$ cat config.mk
export PLATFORM = asap7
export DESIGN_NAME = alu_issue_stage_flat
export DESIGN_NICKNAME = d
export VERILOG_FILES = /design/src/rtl/alu_issue_stage_if.sv /design/src/rtl/alu_issue_stage.sv /design/src/flat_wrapper.sv
export SDC_FILE = /design/constraint.sdc
export NUM_CORES = 1
export LEC_CHECK = 0
export BUFFER_PORTS_ARGS = -buffer_cell BUFx2_ASAP7_75t_R
export CORE_ASPECT_RATIO = 0.8
export CORE_MARGIN = 1.5
export CORE_UTILIZATION = 55
export CORNER = TC
export DETAILED_ROUTE_END_ITERATION = 12
export PLACE_DENSITY_LB_ADDON = 0.08
export SYNTH_ARGS = -nofsm -noshare
export SYNTH_HDL_FRONTEND = slang
export SYNTH_SLANG_ARGS = --single-unit
export TNS_END_PERCENT = 1
$ cat constraint.sdc
# times in ps, capacitances in fF
create_clock -name clk -period 1015 [get_ports clk]
set_clock_uncertainty 10 [all_clocks]
set_input_delay 101.5 -clock clk [delete_from_list [all_inputs] [get_ports clk]]
set_output_delay 101.5 -clock clk [all_outputs]
set_load 0.5 [all_outputs]
$ cat src/rtl/alu_issue_stage_if.sv
// ALU operation encoding shared by the issue stage and its neighbours, plus the
// bundle of decode, forwarding and ALU-facing signals around the ID/EX boundary.
package alu_issue_pkg;
    typedef enum logic [3:0] {
        ALU_ADD  = 4'd0,
        ALU_SUB  = 4'd1,
        ALU_AND  = 4'd2,
        ALU_OR   = 4'd3,
        ALU_XOR  = 4'd4,
        ALU_SLL  = 4'd5,
        ALU_SRL  = 4'd6,
        ALU_SRA  = 4'd7,
        ALU_SLT  = 4'd8,
        ALU_SLTU = 4'd9
    } alu_ops_t;
endpackage

interface alu_issue_stage_if #(
    parameter int XLEN   = 32,
    parameter int REG_AW = 5
);
    // Decode-side handshake and decoded instruction fields
    logic                        in_valid;
    logic                        in_ready;
    logic [REG_AW-1:0]           in_rs1;
    logic [REG_AW-1:0]           in_rs2;
    logic [XLEN-1:0]             in_rs1_data;
    logic [XLEN-1:0]             in_rs2_data;
    logic [XLEN-1:0]             in_imm;
    logic                        in_use_imm;
    logic [REG_AW-1:0]           in_rd;
    logic                        in_reg_write;
    logic                        in_mem_read;
    alu_issue_pkg::alu_ops_t     in_alu_op;
    // Pipeline control
    logic                        flush;
    logic                        ex_ready;
    // Forwarding sources
    logic [REG_AW-1:0]           mem_rd;
    logic                        mem_reg_write;
    logic [XLEN-1:0]             mem_result;
    logic [REG_AW-1:0]           wb_rd;
    logic                        wb_reg_write;
    logic [XLEN-1:0]             wb_result;
    // Towards the ALU / EX stage
    logic                        ex_valid;
    logic [XLEN-1:0]             alu_a;
    logic [XLEN-1:0]             alu_b;
    alu_issue_pkg::alu_ops_t     alu_ctrl;
    logic [REG_AW-1:0]           ex_rd;
    logic                        ex_reg_write;
    logic                        ex_mem_read;
    logic [31:0]                 bubble_count;

    // Environment side: drives the decoded instruction and pipeline context
    modport master (
        output in_valid, in_rs1, in_rs2, in_rs1_data, in_rs2_data, in_imm,
               in_use_imm, in_rd, in_reg_write, in_mem_read, in_alu_op,
               flush, ex_ready, mem_rd, mem_reg_write, mem_result,
               wb_rd, wb_reg_write, wb_result,
        input  in_ready, ex_valid, alu_a, alu_b, alu_ctrl, ex_rd,
               ex_reg_write, ex_mem_read, bubble_count
    );

    // Issue stage side
    modport slave (
        input  in_valid, in_rs1, in_rs2, in_rs1_data, in_rs2_data, in_imm,
               in_use_imm, in_rd, in_reg_write, in_mem_read, in_alu_op,
               flush, ex_ready, mem_rd, mem_reg_write, mem_result,
               wb_rd, wb_reg_write, wb_result,
        output in_ready, ex_valid, alu_a, alu_b, alu_ctrl, ex_rd,
               ex_reg_write, ex_mem_read, bubble_count
    );
endinterface

$ cat src/rtl/alu_issue_stage.sv
// ID/EX boundary in front of the ALU: captures decoded instructions, inserts a
// one-cycle bubble on load-use hazards, honours flush, and forwards MEM/WB
// results onto the ALU operands combinationally from the held register values.
module alu_issue_stage #(
    parameter int XLEN   = 32,
    parameter int REG_AW = 5
) (
    input  logic                clk,
    input  logic                rst,
    alu_issue_stage_if.slave    bus
);
    import alu_issue_pkg::*;

    // Held instruction (ID/EX register)
    logic                r_vld_p1;
    logic [REG_AW-1:0]   r_rs1_p1;
    logic [REG_AW-1:0]   r_rs2_p1;
    logic [XLEN-1:0]     r_rs1_data_p1;
    logic [XLEN-1:0]     r_rs2_data_p1;
    logic [XLEN-1:0]     r_imm_p1;
    logic                r_use_imm_p1;
    logic [REG_AW-1:0]   r_rd_p1;
    logic                r_reg_write_p1;
    logic                r_mem_read_p1;
    alu_ops_t            r_alu_op_p1;
    logic [31:0]         r_bubble_cnt;

    logic                w_hold;
    logic                w_load_use;
    logic                w_rs1_hit;
    logic                w_rs2_hit;

    // Pick the youngest in-flight value for a source register; x0 always reads
    // the captured value so a stray write to x0 downstream is never observed.
    function automatic logic [XLEN-1:0] fwd_sel(
        input logic [REG_AW-1:0] rs,
        input logic [XLEN-1:0]   reg_data,
        input logic [REG_AW-1:0] mem_rd,
        input logic              mem_we,
        input logic [XLEN-1:0]   mem_res,
        input logic [REG_AW-1:0] wb_rd,
        input logic              wb_we,
        input logic [XLEN-1:0]   wb_res
    );
        logic [XLEN-1:0] sel;
        sel = reg_data;
        if (rs != '0) begin
            if (mem_we && (mem_rd == rs)) begin
                sel = mem_res;
            end else if (wb_we && (wb_rd == rs)) begin
                sel = wb_res;
            end
        end
        return sel;
    endfunction

    // Hazard detection: a held load whose rd feeds the incoming instruction.
    // rs2 only counts when the instruction actually reads it.
    always_comb begin
        w_hold     = r_vld_p1 & ~bus.ex_ready;
        w_rs1_hit  = (r_rd_p1 == bus.in_rs1);
        w_rs2_hit  = (r_rd_p1 == bus.in_rs2) & ~bus.in_use_imm;
        w_load_use = r_vld_p1 & r_mem_read_p1 & (r_rd_p1 != '0) & bus.in_valid
                   & (w_rs1_hit | w_rs2_hit);
    end

    assign bus.in_ready = ~w_hold & ~w_load_use & ~bus.flush;

    // ---- stage boundary: decode -> ID/EX register ----
    // Pipeline register update; flush outranks hold, hold outranks bubbling.
    always_ff @(posedge clk or posedge rst) begin
        if (rst) begin
            r_vld_p1       <= 1'b0;
            r_rs1_p1       <= '0;
            r_rs2_p1       <= '0;
            r_rs1_data_p1  <= '0;
            r_rs2_data_p1  <= '0;
            r_imm_p1       <= '0;
            r_use_imm_p1   <= 1'b0;
            r_rd_p1        <= '0;
            r_reg_write_p1 <= 1'b0;
            r_mem_read_p1  <= 1'b0;
            r_alu_op_p1    <= ALU_ADD;
            r_bubble_cnt   <= '0;
        end else if (bus.flush) begin
            r_vld_p1 <= 1'b0;
        end else if (w_hold) begin
            r_vld_p1 <= r_vld_p1;
        end else if (w_load_use) begin
            r_vld_p1     <= 1'b0;
            r_bubble_cnt <= r_bubble_cnt + 32'd1;
        end else if (bus.in_valid) begin
            r_vld_p1       <= 1'b1;
            r_rs1_p1       <= bus.in_rs1;
            r_rs2_p1       <= bus.in_rs2;
            r_rs1_data_p1  <= bus.in_rs1_data;
            r_rs2_data_p1  <= bus.in_rs2_data;
            r_imm_p1       <= bus.in_imm;
            r_use_imm_p1   <= bus.in_use_imm;
            r_rd_p1        <= bus.in_rd;
            r_reg_write_p1 <= bus.in_reg_write;
            r_mem_read_p1  <= bus.in_mem_read;
            r_alu_op_p1    <= bus.in_alu_op;
        end else begin
            r_vld_p1 <= 1'b0;
        end
    end

    // ---- stage boundary: ID/EX register -> ALU (combinational forwarding) ----
    always_comb begin
        bus.alu_a = fwd_sel(r_rs1_p1, r_rs1_data_p1,
                            bus.mem_rd, bus.mem_reg_write, bus.mem_result,
                            bus.wb_rd, bus.wb_reg_write, bus.wb_result);
        if (r_use_imm_p1) begin
            bus.alu_b = r_imm_p1;
        end else begin
            bus.alu_b = fwd_sel(r_rs2_p1, r_rs2_data_p1,
                                bus.mem_rd, bus.mem_reg_write, bus.mem_result,
                                bus.wb_rd, bus.wb_reg_write, bus.wb_result);
        end
    end

    // Side effects of an empty slot must never leak downstream.
    assign bus.ex_valid     = r_vld_p1;
    assign bus.alu_ctrl     = r_alu_op_p1;
    assign bus.ex_rd        = r_rd_p1;
    assign bus.ex_reg_write = r_vld_p1 & r_reg_write_p1;
    assign bus.ex_mem_read  = r_vld_p1 & r_mem_read_p1;
    assign bus.bubble_count = r_bubble_cnt;

endmodule

$ cat src/flat_wrapper.sv
// flat-port wrapper written by rule: the top's interface ports become plain ports
module alu_issue_stage_flat import alu_issue_pkg::*;
#(
    parameter int XLEN   = 32,
    parameter int REG_AW = 5
)
  (clk, rst, bus_in_valid, bus_in_rs1, bus_in_rs2, bus_in_rs1_data, bus_in_rs2_data, bus_in_imm, bus_in_use_imm, bus_in_rd, bus_in_reg_write, bus_in_mem_read, bus_in_alu_op, bus_flush, bus_ex_ready, bus_mem_rd, bus_mem_reg_write, bus_mem_result, bus_wb_rd, bus_wb_reg_write, bus_wb_result, bus_in_ready, bus_ex_valid, bus_alu_a, bus_alu_b, bus_alu_ctrl, bus_ex_rd, bus_ex_reg_write, bus_ex_mem_read, bus_bubble_count);
  alu_issue_stage_if #(.XLEN(XLEN), .REG_AW(REG_AW)) bus_i ();
  input  logic clk;
  input  logic rst;
  input wire logic [$bits(bus_i.in_valid)-1:0] bus_in_valid;
  input wire logic [$bits(bus_i.in_rs1)-1:0] bus_in_rs1;
  input wire logic [$bits(bus_i.in_rs2)-1:0] bus_in_rs2;
  input wire logic [$bits(bus_i.in_rs1_data)-1:0] bus_in_rs1_data;
  input wire logic [$bits(bus_i.in_rs2_data)-1:0] bus_in_rs2_data;
  input wire logic [$bits(bus_i.in_imm)-1:0] bus_in_imm;
  input wire logic [$bits(bus_i.in_use_imm)-1:0] bus_in_use_imm;
  input wire logic [$bits(bus_i.in_rd)-1:0] bus_in_rd;
  input wire logic [$bits(bus_i.in_reg_write)-1:0] bus_in_reg_write;
  input wire logic [$bits(bus_i.in_mem_read)-1:0] bus_in_mem_read;
  input wire logic [$bits(bus_i.in_alu_op)-1:0] bus_in_alu_op;
  input wire logic [$bits(bus_i.flush)-1:0] bus_flush;
  input wire logic [$bits(bus_i.ex_ready)-1:0] bus_ex_ready;
  input wire logic [$bits(bus_i.mem_rd)-1:0] bus_mem_rd;
  input wire logic [$bits(bus_i.mem_reg_write)-1:0] bus_mem_reg_write;
  input wire logic [$bits(bus_i.mem_result)-1:0] bus_mem_result;
  input wire logic [$bits(bus_i.wb_rd)-1:0] bus_wb_rd;
  input wire logic [$bits(bus_i.wb_reg_write)-1:0] bus_wb_reg_write;
  input wire logic [$bits(bus_i.wb_result)-1:0] bus_wb_result;
  output wire logic [$bits(bus_i.in_ready)-1:0] bus_in_ready;
  output wire logic [$bits(bus_i.ex_valid)-1:0] bus_ex_valid;
  output wire logic [$bits(bus_i.alu_a)-1:0] bus_alu_a;
  output wire logic [$bits(bus_i.alu_b)-1:0] bus_alu_b;
  output wire logic [$bits(bus_i.alu_ctrl)-1:0] bus_alu_ctrl;
  output wire logic [$bits(bus_i.ex_rd)-1:0] bus_ex_rd;
  output wire logic [$bits(bus_i.ex_reg_write)-1:0] bus_ex_reg_write;
  output wire logic [$bits(bus_i.ex_mem_read)-1:0] bus_ex_mem_read;
  output wire logic [$bits(bus_i.bubble_count)-1:0] bus_bubble_count;
  assign bus_i.in_valid = bus_in_valid;
  assign bus_i.in_rs1 = bus_in_rs1;
  assign bus_i.in_rs2 = bus_in_rs2;
  assign bus_i.in_rs1_data = bus_in_rs1_data;
  assign bus_i.in_rs2_data = bus_in_rs2_data;
  assign bus_i.in_imm = bus_in_imm;
  assign bus_i.in_use_imm = bus_in_use_imm;
  assign bus_i.in_rd = bus_in_rd;
  assign bus_i.in_reg_write = bus_in_reg_write;
  assign bus_i.in_mem_read = bus_in_mem_read;
  assign bus_i.in_alu_op = bus_in_alu_op;
  assign bus_i.flush = bus_flush;
  assign bus_i.ex_ready = bus_ex_ready;
  assign bus_i.mem_rd = bus_mem_rd;
  assign bus_i.mem_reg_write = bus_mem_reg_write;
  assign bus_i.mem_result = bus_mem_result;
  assign bus_i.wb_rd = bus_wb_rd;
  assign bus_i.wb_reg_write = bus_wb_reg_write;
  assign bus_i.wb_result = bus_wb_result;
  assign bus_in_ready = bus_i.in_ready;
  assign bus_ex_valid = bus_i.ex_valid;
  assign bus_alu_a = bus_i.alu_a;
  assign bus_alu_b = bus_i.alu_b;
  assign bus_alu_ctrl = bus_i.alu_ctrl;
  assign bus_ex_rd = bus_i.ex_rd;
  assign bus_ex_reg_write = bus_i.ex_reg_write;
  assign bus_ex_mem_read = bus_i.ex_mem_read;
  assign bus_bubble_count = bus_i.bubble_count;
  alu_issue_stage #(.XLEN(XLEN), .REG_AW(REG_AW)) u_core (.clk(clk), .rst(rst), .bus(bus_i));
endmodule
# ---- Word-level counts from Yosys, hierarchy flattened
# Cells that the tools add are included.
# Widths: inputs -> output; s select.
dict set report op_classes {
  add_sub_neg 1
  n_eq_ne 7
  mux 11
  n_bitwise 15
  n_reduce_logical 9
}
# op n
set ops {}
lappend ops {{$mux 32} 7}
lappend ops {{$add 32x1->32 const B} 1}
lappend ops {{$eq 5x5->1} 6}
lappend ops {{$reduce_bool 5->1} 3}
lappend ops {{$and 1x1->1} 9}
lappend ops {{$not 1->1} 5}
lappend ops {{$logic_and 1x1->1} 4}
lappend ops {{$mux 1} 4}
lappend ops {{$reduce_and 4->1} 1}
lappend ops {{$reduce_and 3->1} 1}
lappend ops {{$ne 2x2->1 const B} 1}
lappend ops {{$or 1x1->1} 1}
dict set report word_totals {
  regBits 151
  in_bits 199
  out_inout_bits 109
  elab_cells 55
}

# ---- Longest topological paths before layout
# Gate-level depths: netlist of run 1.
dict set report logic_depth {
  ltp_word 7
  depth_mapped 9
}

# ---- Worst setup path after synthesis of run 1
# Ideal clock, no wire load.
dict set report synth_path {
  kind {input to output}
  startpoint {in bus_mem_rd[3]}
  endpoint {out bus_alu_b[21]}
  arrival_time_ps 350.9
  path_slack_ps 552.6
  path_stages 8
  path_buffers 2
  path_cell_list {XNOR2x2 > OR4x1 > NOR2x1 > OA21x2 > BUFx2 > BUFx2 > AND3x1 > AOI221x1}
}
dict set report synth_between {
  elab_chain_cells 5
}
# item line
set synth_lines {}
lappend synth_lines {{from (decl)} flat_wrapper.sv:24} ;# input wire logic [$bits(bus_i.mem_rd)-1:0] bus_mem_rd;
lappend synth_lines {{$eq 5x5->1} alu_issue_stage.sv:48} ;# if (mem_we && (mem_rd == rs)) begin
lappend synth_lines {{$logic_and 1x1->1} alu_issue_stage.sv:48}
lappend synth_lines {{$mux 32} alu_issue_stage.sv:48}
lappend synth_lines {{$mux 32} alu_issue_stage.sv:47} ;# if (rs != '0) begin
lappend synth_lines {{$mux 32} alu_issue_stage.sv:114} ;# if (r_use_imm_p1) begin
lappend synth_lines {{to (decl)} flat_wrapper.sv:33} ;# output wire logic [$bits(bus_i.alu_b)-1:0] bus_alu_b;
# Every way passes these cells.

# ---- Worst setup path after layout of run 1
dict set report layout_path {
  startpoint {reg u_core.r_rs2_p1[4]}
  endpoint {out bus_alu_b[23]}
}
dict set report layout_between {
  elab_chain_cells 6
  elab_cells_between_ends 9
  cone_classes {eq/ne: 2; mux: 4; reduce/logical: 3}
}
# item line
set layout_lines {}
lappend layout_lines {{from (decl)} alu_issue_stage.sv:17} ;# logic [REG_AW-1:0] r_rs2_p1;
lappend layout_lines {{from (signal assigned)} alu_issue_stage.sv:95} ;# r_rs2_p1 <= bus.in_rs2;
lappend layout_lines {{$eq 5x5->1} alu_issue_stage.sv:50} ;# end else if (wb_we && (wb_rd == rs)) begin
lappend layout_lines {{$logic_and 1x1->1} alu_issue_stage.sv:50}
lappend layout_lines {{$mux 32} alu_issue_stage.sv:50}
lappend layout_lines {{$mux 32} alu_issue_stage.sv:48}
lappend layout_lines {{$mux 32 (*)} alu_issue_stage.sv:47}
lappend layout_lines {{$mux 32 (*)} alu_issue_stage.sv:114}
# Mark *: on every way between the ends. The rest lies on a longest branch, timed or not.

==> results of run 1 <==
cell usage in the layout, fill, tap and decap left out, drive strengths merged:
master	instances
AND5	2
CKINVDC	2
OAI21	35
NAND2	125
OA21	119
AOI21	6
OR4	12
AO22	65
AOI22	1
NAND3	1
XOR2	18
INV	91
AOI221	29
AND4	8
AND3	31
OR5	12
TIEHI	151
XNOR2	34
OR3	45
BUF	334
NOR2	11
AO221	1
AND2	6
DFFASRHQN	151
AO32	3
OA22	2
OR2	7
AO21	2
OA211	1
per-stage QoR:
step                utilization, %  hold WS, ps  cell area [µm²]  setup slack [ps]
finish                       70.47        26.21            163.4             316.1
global route                 70.47        20.56            163.4             289.1
CTS                          70.47        22.60            163.4             319.9
detailed placement           68.13        55.87            157.9             382.5
global placement             68.13        54.96            157.9             384.5
floorplan                        -        50.93            136.5             494.0
cells in the mapped netlist, drive strengths merged, types with 2 or more instances:
| master | n |
|---|---|
| AO32 | 3 |
| AND2 | 6 |
| AND5 | 2 |
| XOR2 | 18 |
| AOI21 | 6 |
| OR3 | 45 |
| OA21 | 119 |
| OA22 | 2 |
| OR4 | 12 |
| DFFASRHQN | 151 |
| AO22 | 65 |
| AND3 | 31 |
| NOR2 | 11 |
| AO21 | 2 |
| OAI21 | 35 |
| NAND2 | 125 |
| OR2 | 7 |
| BUF | 62 |
| AND4 | 8 |
| INV | 82 |
| AOI221 | 29 |
| OR5 | 12 |
| XNOR2 | 34 |
power by group through the flow:
stage               registers, W   logic, W  clock network [W]
floorplan               0.000200  0.0000995                  0
global placement        0.000203   0.000142                  0
detailed placement      0.000204   0.000143                  0
CTS                     0.000201   0.000144           0.000161
global route            0.000202   0.000151           0.000167
finish                  0.000201   0.000144           0.000160
layer usage:
layer / global-route usage, % / vias up
M5: 5.606 / 2
M2: 30.21 / 5565
M6: 0 / 2
M1: - / 3723
M3: 18.50 / 943
M7: 0 / -
M4: 7.536 / 197
worst register-to-register path: cells and delay by family (launching register included):
family          cells  stage delay (ps)
simple gates        1               48
buf+inv             2              318
flops               1               81
xor+xnor            1               43
compound gates      3              129
layout make-up:
cell class | instances | area (µm²) | share of cell area, %
flip-flops and latches | 151 | 57.24 | 35.04
clock inverters | 11 | 1.516 | 0.9282
clock buffers | 21 | 3.893 | 2.383
multi-input cells | 576 | 64.53 | 39.50
well taps | 100 | 2.916 | 1.785
tie cells | 151 | 6.605 | 4.043
inverters | 82 | 3.630 | 2.222
repair buffers | 313 | 23.02 | 14.09
state kept, by name (all words and copies together), names as in the netlist:
signal and cells:
u_core.r_imm_p1 32, u_core.bus.bubble_count 32, u_core.bus.alu_ctrl 4, u_core.r_rs2_data_p1 32
u_core.r_use_imm_p1 1, u_core.r_mem_read_p1 1, u_core.bus.ex_valid 1, u_core.r_rs2_p1 5
u_core.r_rs1_data_p1 32, u_core.r_rs1_p1 5, u_core.r_reg_write_p1 1, u_core.bus.ex_rd 5
kinds of logic after synthesis:
kind of cell,after synthesis,synth area share (%)
DFF,151,44.04
other,1,0.03365
xor gates and xnor gates,52,6.461
AOI/OAI and AO/OA,264,25.08
buffers and inverters,144,6.293
and+or+nand+nor,260,18.09
path summary, 6_finish.rpt:
path                                                           endpoint  slack (ps)                              from  depth (start not counted)
worst max-delay path                                      bus_alu_b[23]         316    u_core.r_rs2_p1[4]$_DFFE_PP0P_                          8
worst min register to register         u_core.r_mem_read_p1$_DFFE_PP0P_          56  u_core.r_mem_read_p1$_DFFE_PP0P_                          1
worst max register to register     u_core.r_rs1_data_p1[27]$_DFFE_PP0P_         366   u_core.bus.ex_rd[2]$_DFFE_PP0P_                          7
worst min-delay path               u_core.r_rs2_data_p1[15]$_DFFE_PP0P_          26               bus_in_rs2_data[15]                          2
min in group asynchronous       u_core.bus.bubble_count[23]$_DFFE_PP0P_          40                               rst                          2
max in group asynchronous           u_core.r_rs1_data_p1[8]$_DFFE_PP0P_         784                               rst                          3
==> run metrics, run 1 <==
outcome=finished, violations left; Area growth, synth to finish=25.68%; top cell type by total area after synthesis=DFFASRHQNx1; worst path required time=904 ps; Clock Tree Buf Depth=2; DRT antenna net count=0; Setup crit end kind=output pin; WL/cell=2.505 µm; Via density=7.425; Worst-Margin Slew=487.2 ps; Clk pwr share=31.7%; post-synthesis instance area=130.0 µm²; switch share=32.36%; MaxCap Viol Count=0; CTS sink count=151; top post-synthesis cells by area=DFFASRHQNx1, OA21x2, NAND2x1; DRC=0; Mapped Cells=872; Peak Freq=1.431 GHz; Clock Pin Slew Worst Setup and Hold Paths=18 ps; CTS tree=done; Internal Pwr Total=0.0003419 W; WL M3=1332 µm; Post-CTS Setup Bufs=0; post-synthesis cell type count=30; Async SR Flop Fraction=100.0%; cell breakdown of the critical path=XNOR2x2, OR4x1, NOR2x1, OA21x2, NOR2x1, BUFx3, AOI221x1, BUFx2; critical path arrival=587 ps; yosys warns=1; Yosys reg bits=151; CTS root buf=BUFx4; Lkg Pwr=114.0 nW; vias in the first global route=9046; Combinational Power Share=28.6%; RSZ-0062 raised after global routing=no; syn avg cell area=0.1491 µm²; Total Power=0.0005055 W; worst stage delay on the critical path=98 ps; Fillers=1323; first-pass GRT wire length=5208 µm; detailed-route wire length=3520 µm; wl on M2=1262 µm; IO buf count=307; Die ar.=338.1 µm²; Post-DP HPWL=2707 µm; Non-Filler Instances=1405; DR WL M4=661 µm; setup TNS=0 ps; worst skew pair latency=86 ps; initial core utilization=56.07%; IO Count=308; maximum vdd drop=1212 µV; # placed instances=1373; sequential power share=39.7%; ant diodes=0; row count=50; CORE AREA=231.8 µm²; Die Wd=20.19 µm; top cell type's share of synthesized area=44.04%; Critical Path Source Type=register; final hold violation count=0; NetSw=0.0001636 W; # hold bufs at CTS=0; critical path's slowest cell=OR4x1; share of cells above drive strength 1=40.61%; cts bufs inserted=17; worst min path class=input pin to register; total congestion overflow=0; main flop type after synthesis=DFFASRHQNx1; critical path class=register to output pin; GR Util All Layers=12.28%; Slew headroom=-52.25%; failing checks=slew limit; nets=1491; final worst path period share=68.86%; pin count of the biggest net entering global routing=176; die height=16.75 µm; Bufs and invs on worst path=2; min Tclk post-route=698.9 ps; DR vias=10.43k; H-Tree Level Count=4; PostCTS Resize Cnt=0; Iter 0 DRT Violations=355; Top Family by Delay on Critical Path=simple AND/OR/NAND/NOR gates; post-synthesis sequential area ratio=44.04%; First-pass DRT Iterations=4; Final setup viols=0; most frequent cell on the critical path=NOR2x1; Pwr Density=3095 nW/µm²; Crit Path Max Fanout=33; routability cong.=0.6137; max-slew violations=130
(Power assumes the default switching activity.)
==> run 2: changes to the inputs <==
Settings changed: CORE_UTILIZATION 55 to 53.
Clock period 1015 ps to 645 ps, I/O delays scaled along.
==> run 2 against run 1 <==
  * The flow finishes with violations (hold timing)
  * Cell count rose by 9.5%
  * First-iteration DRC count decreased by 15%
  * Core utilization rose by 1.7 points
  * Largest cell class unchanged
==> run metrics, run 2 (same netlist as run 1, synthesis figures left out) <==
Bufs and invs on worst path=2; critical path class=register to output pin; wl on M2=1362 µm; IO buf count=307; DRC=0; worst skew pair latency=89 ps; RSZ-0062 raised after global routing=no; nets=1623; Lkg Pwr=124.2 nW; Clock Pin Slew Worst Setup and Hold Paths=19 ps; max-slew violations=0; Final setup viols=0; NetSw=0.0002698 W; die height=17.01 µm; cts bufs inserted=17; CTS sink count=151; Die Wd=20.51 µm; Peak Freq=1.672 GHz; WL M3=1487 µm; initial core utilization=53.95%; WL/cell=2.407 µm; Slew headroom=16.46%; ant diodes=0; failing checks=hold timing; worst stage delay on the critical path=82 ps; Die ar.=348.8 µm²; most frequent cells in the layout=BUFx2, DFFASRHQNx1, TIEHIx1; worst min path class=input pin to asynchronous set/reset pin; Iter 0 DRT Violations=303; IO Count=308; Pwr Density=4742 nW/µm²; DR WL M4=609 µm; design area=173.8 µm²; # placed instances=1380; DR vias=11.08k; commonest non-fill, non-tap cell in the layout=BUFx2; outcome=finished, violations left; min Tclk post-route=598.2 ps; cell breakdown of the critical path=XNOR2x2, OR4x1, NOR2x1, OA21x2, NOR2x2, BUFx3, AO221x1, BUFx2; CTS tree=done; Clock Tree Buf Depth=2; setup TNS=0 ps; row count=51; Placed Instance Area=158.6 µm²; Non-Filler Instances=1539; CORE AREA=240.9 µm²; critical path arrival=524 ps; detailed-route wire length=3705 µm; maximum vdd drop=2281 µV; first-pass GRT wire length=5460 µm; worst path required time=571 ps; Via density=7.201; sequential power share=38.1%; vias in the first global route=9953; Critical Path Source Type=register; share of cells above drive strength 1=46.14%; Area growth, synth to finish=33.67%; Fin Hold WS=-2.266 ps; Clk pwr share=32.1%; Crit Path Max Fanout=30; final worst path period share=92.74%; critical path's slowest cell=DFFASRHQNx1; GR Util All Layers=12.60%; Combinational Power Share=29.8%; CTS root buf=BUFx4; Post-DP HPWL=2731 µm; pin count of the biggest net entering global routing=129; DRT antenna net count=0; Setup crit end kind=output pin; H-Tree Level Count=4; Top Family by Delay on Critical Path=simple AND/OR/NAND/NOR gates; First-pass DRT Iterations=4; switch share=32.75%; routability cong.=0.5871; Internal Pwr Total=0.0005539 W; final hold violation count=2; total congestion overflow=0; Worst-Margin Slew=267.3 ps; MaxCap Viol Count=0
==> run 2: cell types whose count changed in the layout (fill, tap and decap cells not counted), sizes merged <==
cell	previous run	this run
BUF	334	466
CKINVDC	2	3
INV	91	90
==> run 2: per-layer routing <==
metal	global-route usage [%]	share of wire [%]
M2	31.63	37
M3	20.64	40
M4	5.694	16
M5	5.066	6.6
M6	0	0
M7	0	0
==> run 2: power groups by stage <==
stage / clock network, W / logic, W / registers [W]
after detailed placement: 0 / 0.000230 / 0.000318
final: 0.000265 / 0.000245 / 0.000314
after global placement: 0 / 0.000227 / 0.000318
after CTS: 0.000266 / 0.000243 / 0.000313
after floorplan: 0 / 0.000157 / 0.000315
after global routing: 0.000274 / 0.000258 / 0.000315
==> run 2: what timing repair did <==
action                     4_1_cts  5_1_grt
hold buffers                   119        8
setup buffers                    0        0
gates resized for setup          0        1
setup endpoints to repair        0        7
hold endpoints to repair       118        8
==> run 2: layout make-up <==
cell class | instances | area, µm²
flip-flops and latches | 151 | 57.24
clock inverters | 11 | 1.852
repair buffers | 445 | 32.83
multi-input cells | 576 | 64.59
clock buffers | 21 | 4.024
fillers | 1243 | 67.17
well taps | 102 | 2.974
inverters | 82 | 3.630
tie cells | 151 | 6.605
==> run 2: stage by stage <==
step / worst slack (ps) / util (%) / total power (W) / hold slack [ps]
floorplan: 161.0 / - / 0.0004715 / 50.93
global placement: 116.7 / 65.81 / 0.0005459 / 55.00
detailed placement: 111.6 / 65.81 / 0.0005476 / 54.21
CTS: 17.06 / 71.85 / 0.0008219 / 0.2182
global route: 28.73 / 72.12 / 0.0008469 / 0.03915
finish: 46.84 / 72.12 / 0.0008239 / -2.266
==> run 2: path summary, 6_finish.rpt <==
kind,startpoint,endpoint,slack [ps],cells past startpoint
setup / recovery,u_core.r_rs2_p1[4]$_DFFE_PP0P_,bus_alu_b[30],47,8
hold / removal,rst,u_core.bus.alu_ctrl[0]$_DFFE_PP0P_,-2,2
setup reg to reg,u_core.bus.ex_rd[3]$_DFFE_PP0P_,u_core.r_imm_p1[6]$_DFFE_PP0P_,166,6
hold reg to reg,u_core.r_mem_read_p1$_DFFE_PP0P_,u_core.r_mem_read_p1$_DFFE_PP0P_,55,1
max in group asynchronous,rst,u_core.r_rs1_data_p1[8]$_DFFE_PP0P_,477,3
min in group clk,bus_in_imm[7],u_core.r_imm_p1[7]$_DFFE_PP0P_,4,3
==> run 3: changes to the inputs <==
Settings changed: MAX_ROUTING_LAYER from default to M5, SLEW_MARGIN from default to 5.
==> run 3 against run 2 <==
  * The flow now finishes without violations
  * Fmax is 1.2% lower
  * Clock-buffer cell count is 1 higher
  * Combinational power hardly changed
  * Critical endpoint unchanged
  * Critical path type unchanged
  * Critical path depth stayed put
  * Cell count is 0.45% lower
==> run metrics, run 3 (same netlist as run 1, synthesis figures left out) <==
outcome=finished clean; Non-Filler Instances=1532; maximum vdd drop=1815 µV; DR WL M4=610 µm; row count=51; worst min path class=input pin to register; worst skew pair latency=87 ps; Post-DP HPWL=2741 µm; Clock Pin Slew Worst Setup and Hold Paths=18 ps; Final setup viols=0; RSZ-0062 raised after global routing=no; WL M3=1473 µm; worst stage delay on the critical path=80 ps; Bufs and invs on worst path=2; min Tclk post-route=605.3 ps; Clock Tree Buf Depth=2; CORE AREA=240.9 µm²; nets=1616; critical path arrival=531 ps; most frequent cells in the layout=BUFx2, DFFASRHQNx1, TIEHIx1; Crit Path Max Fanout=30; wl on M2=1357 µm; critical path class=register to output pin; total congestion overflow=0; Die ar.=348.8 µm²; Reg area=57.24 µm²; ant diodes=0; WL/cell=2.400 µm; final hold violation count=0; commonest non-fill, non-tap cell in the layout=BUFx2; Lkg Pwr=123.5 nW; Slew headroom=23.11%; initial core utilization=53.95%; die height=17.01 µm; worst path required time=571 ps; DRT antenna net count=0; routability cong.=0.6528; cts bufs inserted=17; IO Count=308; first-pass GRT wire length=5445 µm; DRC=0; CTS root buf=BUFx4; Peak Freq=1.652 GHz; Via density=7.149; CTS tree=done; Fin Hold WS=6.498 ps; pin count of the biggest net entering global routing=128; share of cells above drive strength 1=45.87%; IO buf count=307; Pwr Density=4721 nW/µm²; Post-CTS Setup Bufs=0; Multi-input gate area=64.59 µm²; # placed instances=1380; max layer used=M5; First-pass DRT Iterations=4; detailed-route wire length=3677 µm; Iter 0 DRT Violations=268; final worst path period share=93.85%; H-Tree Level Count=4; setup TNS=0 ps; MaxCap Viol Count=0; Worst-Margin Slew=246.0 ps; Top Family by Delay on Critical Path=simple AND/OR/NAND/NOR gates; max-slew violations=0; DR vias=10.95k; utilization after layout=71.77%; Area growth, synth to finish=33.03%; cell breakdown of the critical path=XNOR2x2, OR4x1, NOR2x1, OA21x2, NOR2x2, BUFx3, AO221x1, BUFx2; Fillers=1289; Setup crit end kind=output pin; CTS sink count=151; Critical Path Source Type=register; Die Wd=20.51 µm; GR Util All Layers=16.34%; vias in the first global route=9911; critical path's slowest cell=DFFASRHQNx1
[run 3: changes by cell type in the layout (fill, tap and decap cells not counted)]
cell,delta
INVx3,+1
BUFx2,-6
CKINVDCx8,-1
INVx8,-1
[run 3: timing repair]
action	4_1_cts	5_1_grt
gates resized for setup	0	1
endpoints found under the hold margin	119	0
hold buffers	120	0
setup endpoints to repair	0	1
[run 3: routing by layer]
metal / vias to the layer above / global-route usage [%]
M1: 3972 / -
M2: 5781 / 31.73
M3: 993 / 20.36
M4: 206 / 5.423
M5: 0 / 5.231
M6: 0 / -
M7: - / -
[run 3: metrics by stage]
| stage | setup WS [ps] | instance area, µm² | total power, W |
|---|---|---|---|
| global route | 24.47 | 172.9 | 0.0008405 |
| detailed placement | 114.3 | 158.6 | 0.0005475 |
| global placement | 117.0 | 158.6 | 0.0005459 |
| floorplan | 161.0 | 136.5 | 0.0004715 |
| CTS | 19.79 | 172.9 | 0.0008165 |
| finish | 39.67 | 172.9 | 0.0008163 |
[run 3: final cells by class]
class | count | share of cell area [%]
repair buffers | 438 | 18.69
well taps | 102 | 1.720
tie cells | 151 | 3.820
flip-flops and latches | 151 | 33.10
clock inverters | 10 | 0.8432
multi-input cells | 576 | 37.35
inverters | 82 | 2.099
clock buffers | 22 | 2.369
[run 3: worst reg2reg max path, delay by kind of cell (launching register included)]
family	cells	stage delay, ps
xor+xnor	1	44
flops	1	80
compound gates	3	180
simple gates	1	46
buf+inv	1	84
[run 3: final timing paths]
path,startpoint,endpoint,cells past startpoint,slack (ps)
max in group asynchronous,rst,u_core.bus.bubble_count[18]$_DFFE_PP0P_,3,481
worst max register to register,u_core.bus.ex_rd[3]$_DFFE_PP0P_,u_core.r_rs1_data_p1[14]$_DFFE_PP0P_,6,182
min in group asynchronous,rst,u_core.bus.ex_rd[2]$_DFFE_PP0P_,2,9
worst min-delay path,bus_in_rs2_data[14],u_core.r_rs2_data_p1[14]$_DFFE_PP0P_,3,6
worst min register to register,u_core.r_mem_read_p1$_DFFE_PP0P_,u_core.r_mem_read_p1$_DFFE_PP0P_,1,54
worst max-delay path,u_core.r_rs2_p1[0]$_DFFE_PP0P_,bus_alu_b[30],8,40
[run 3: power by group]
part	total (W)	internal (W)	switching (W)
clock	0.000258	0.000139	0.000119
sequential	0.000314	0.000278	0.0000360
combinational	0.000244	0.000136	0.000108
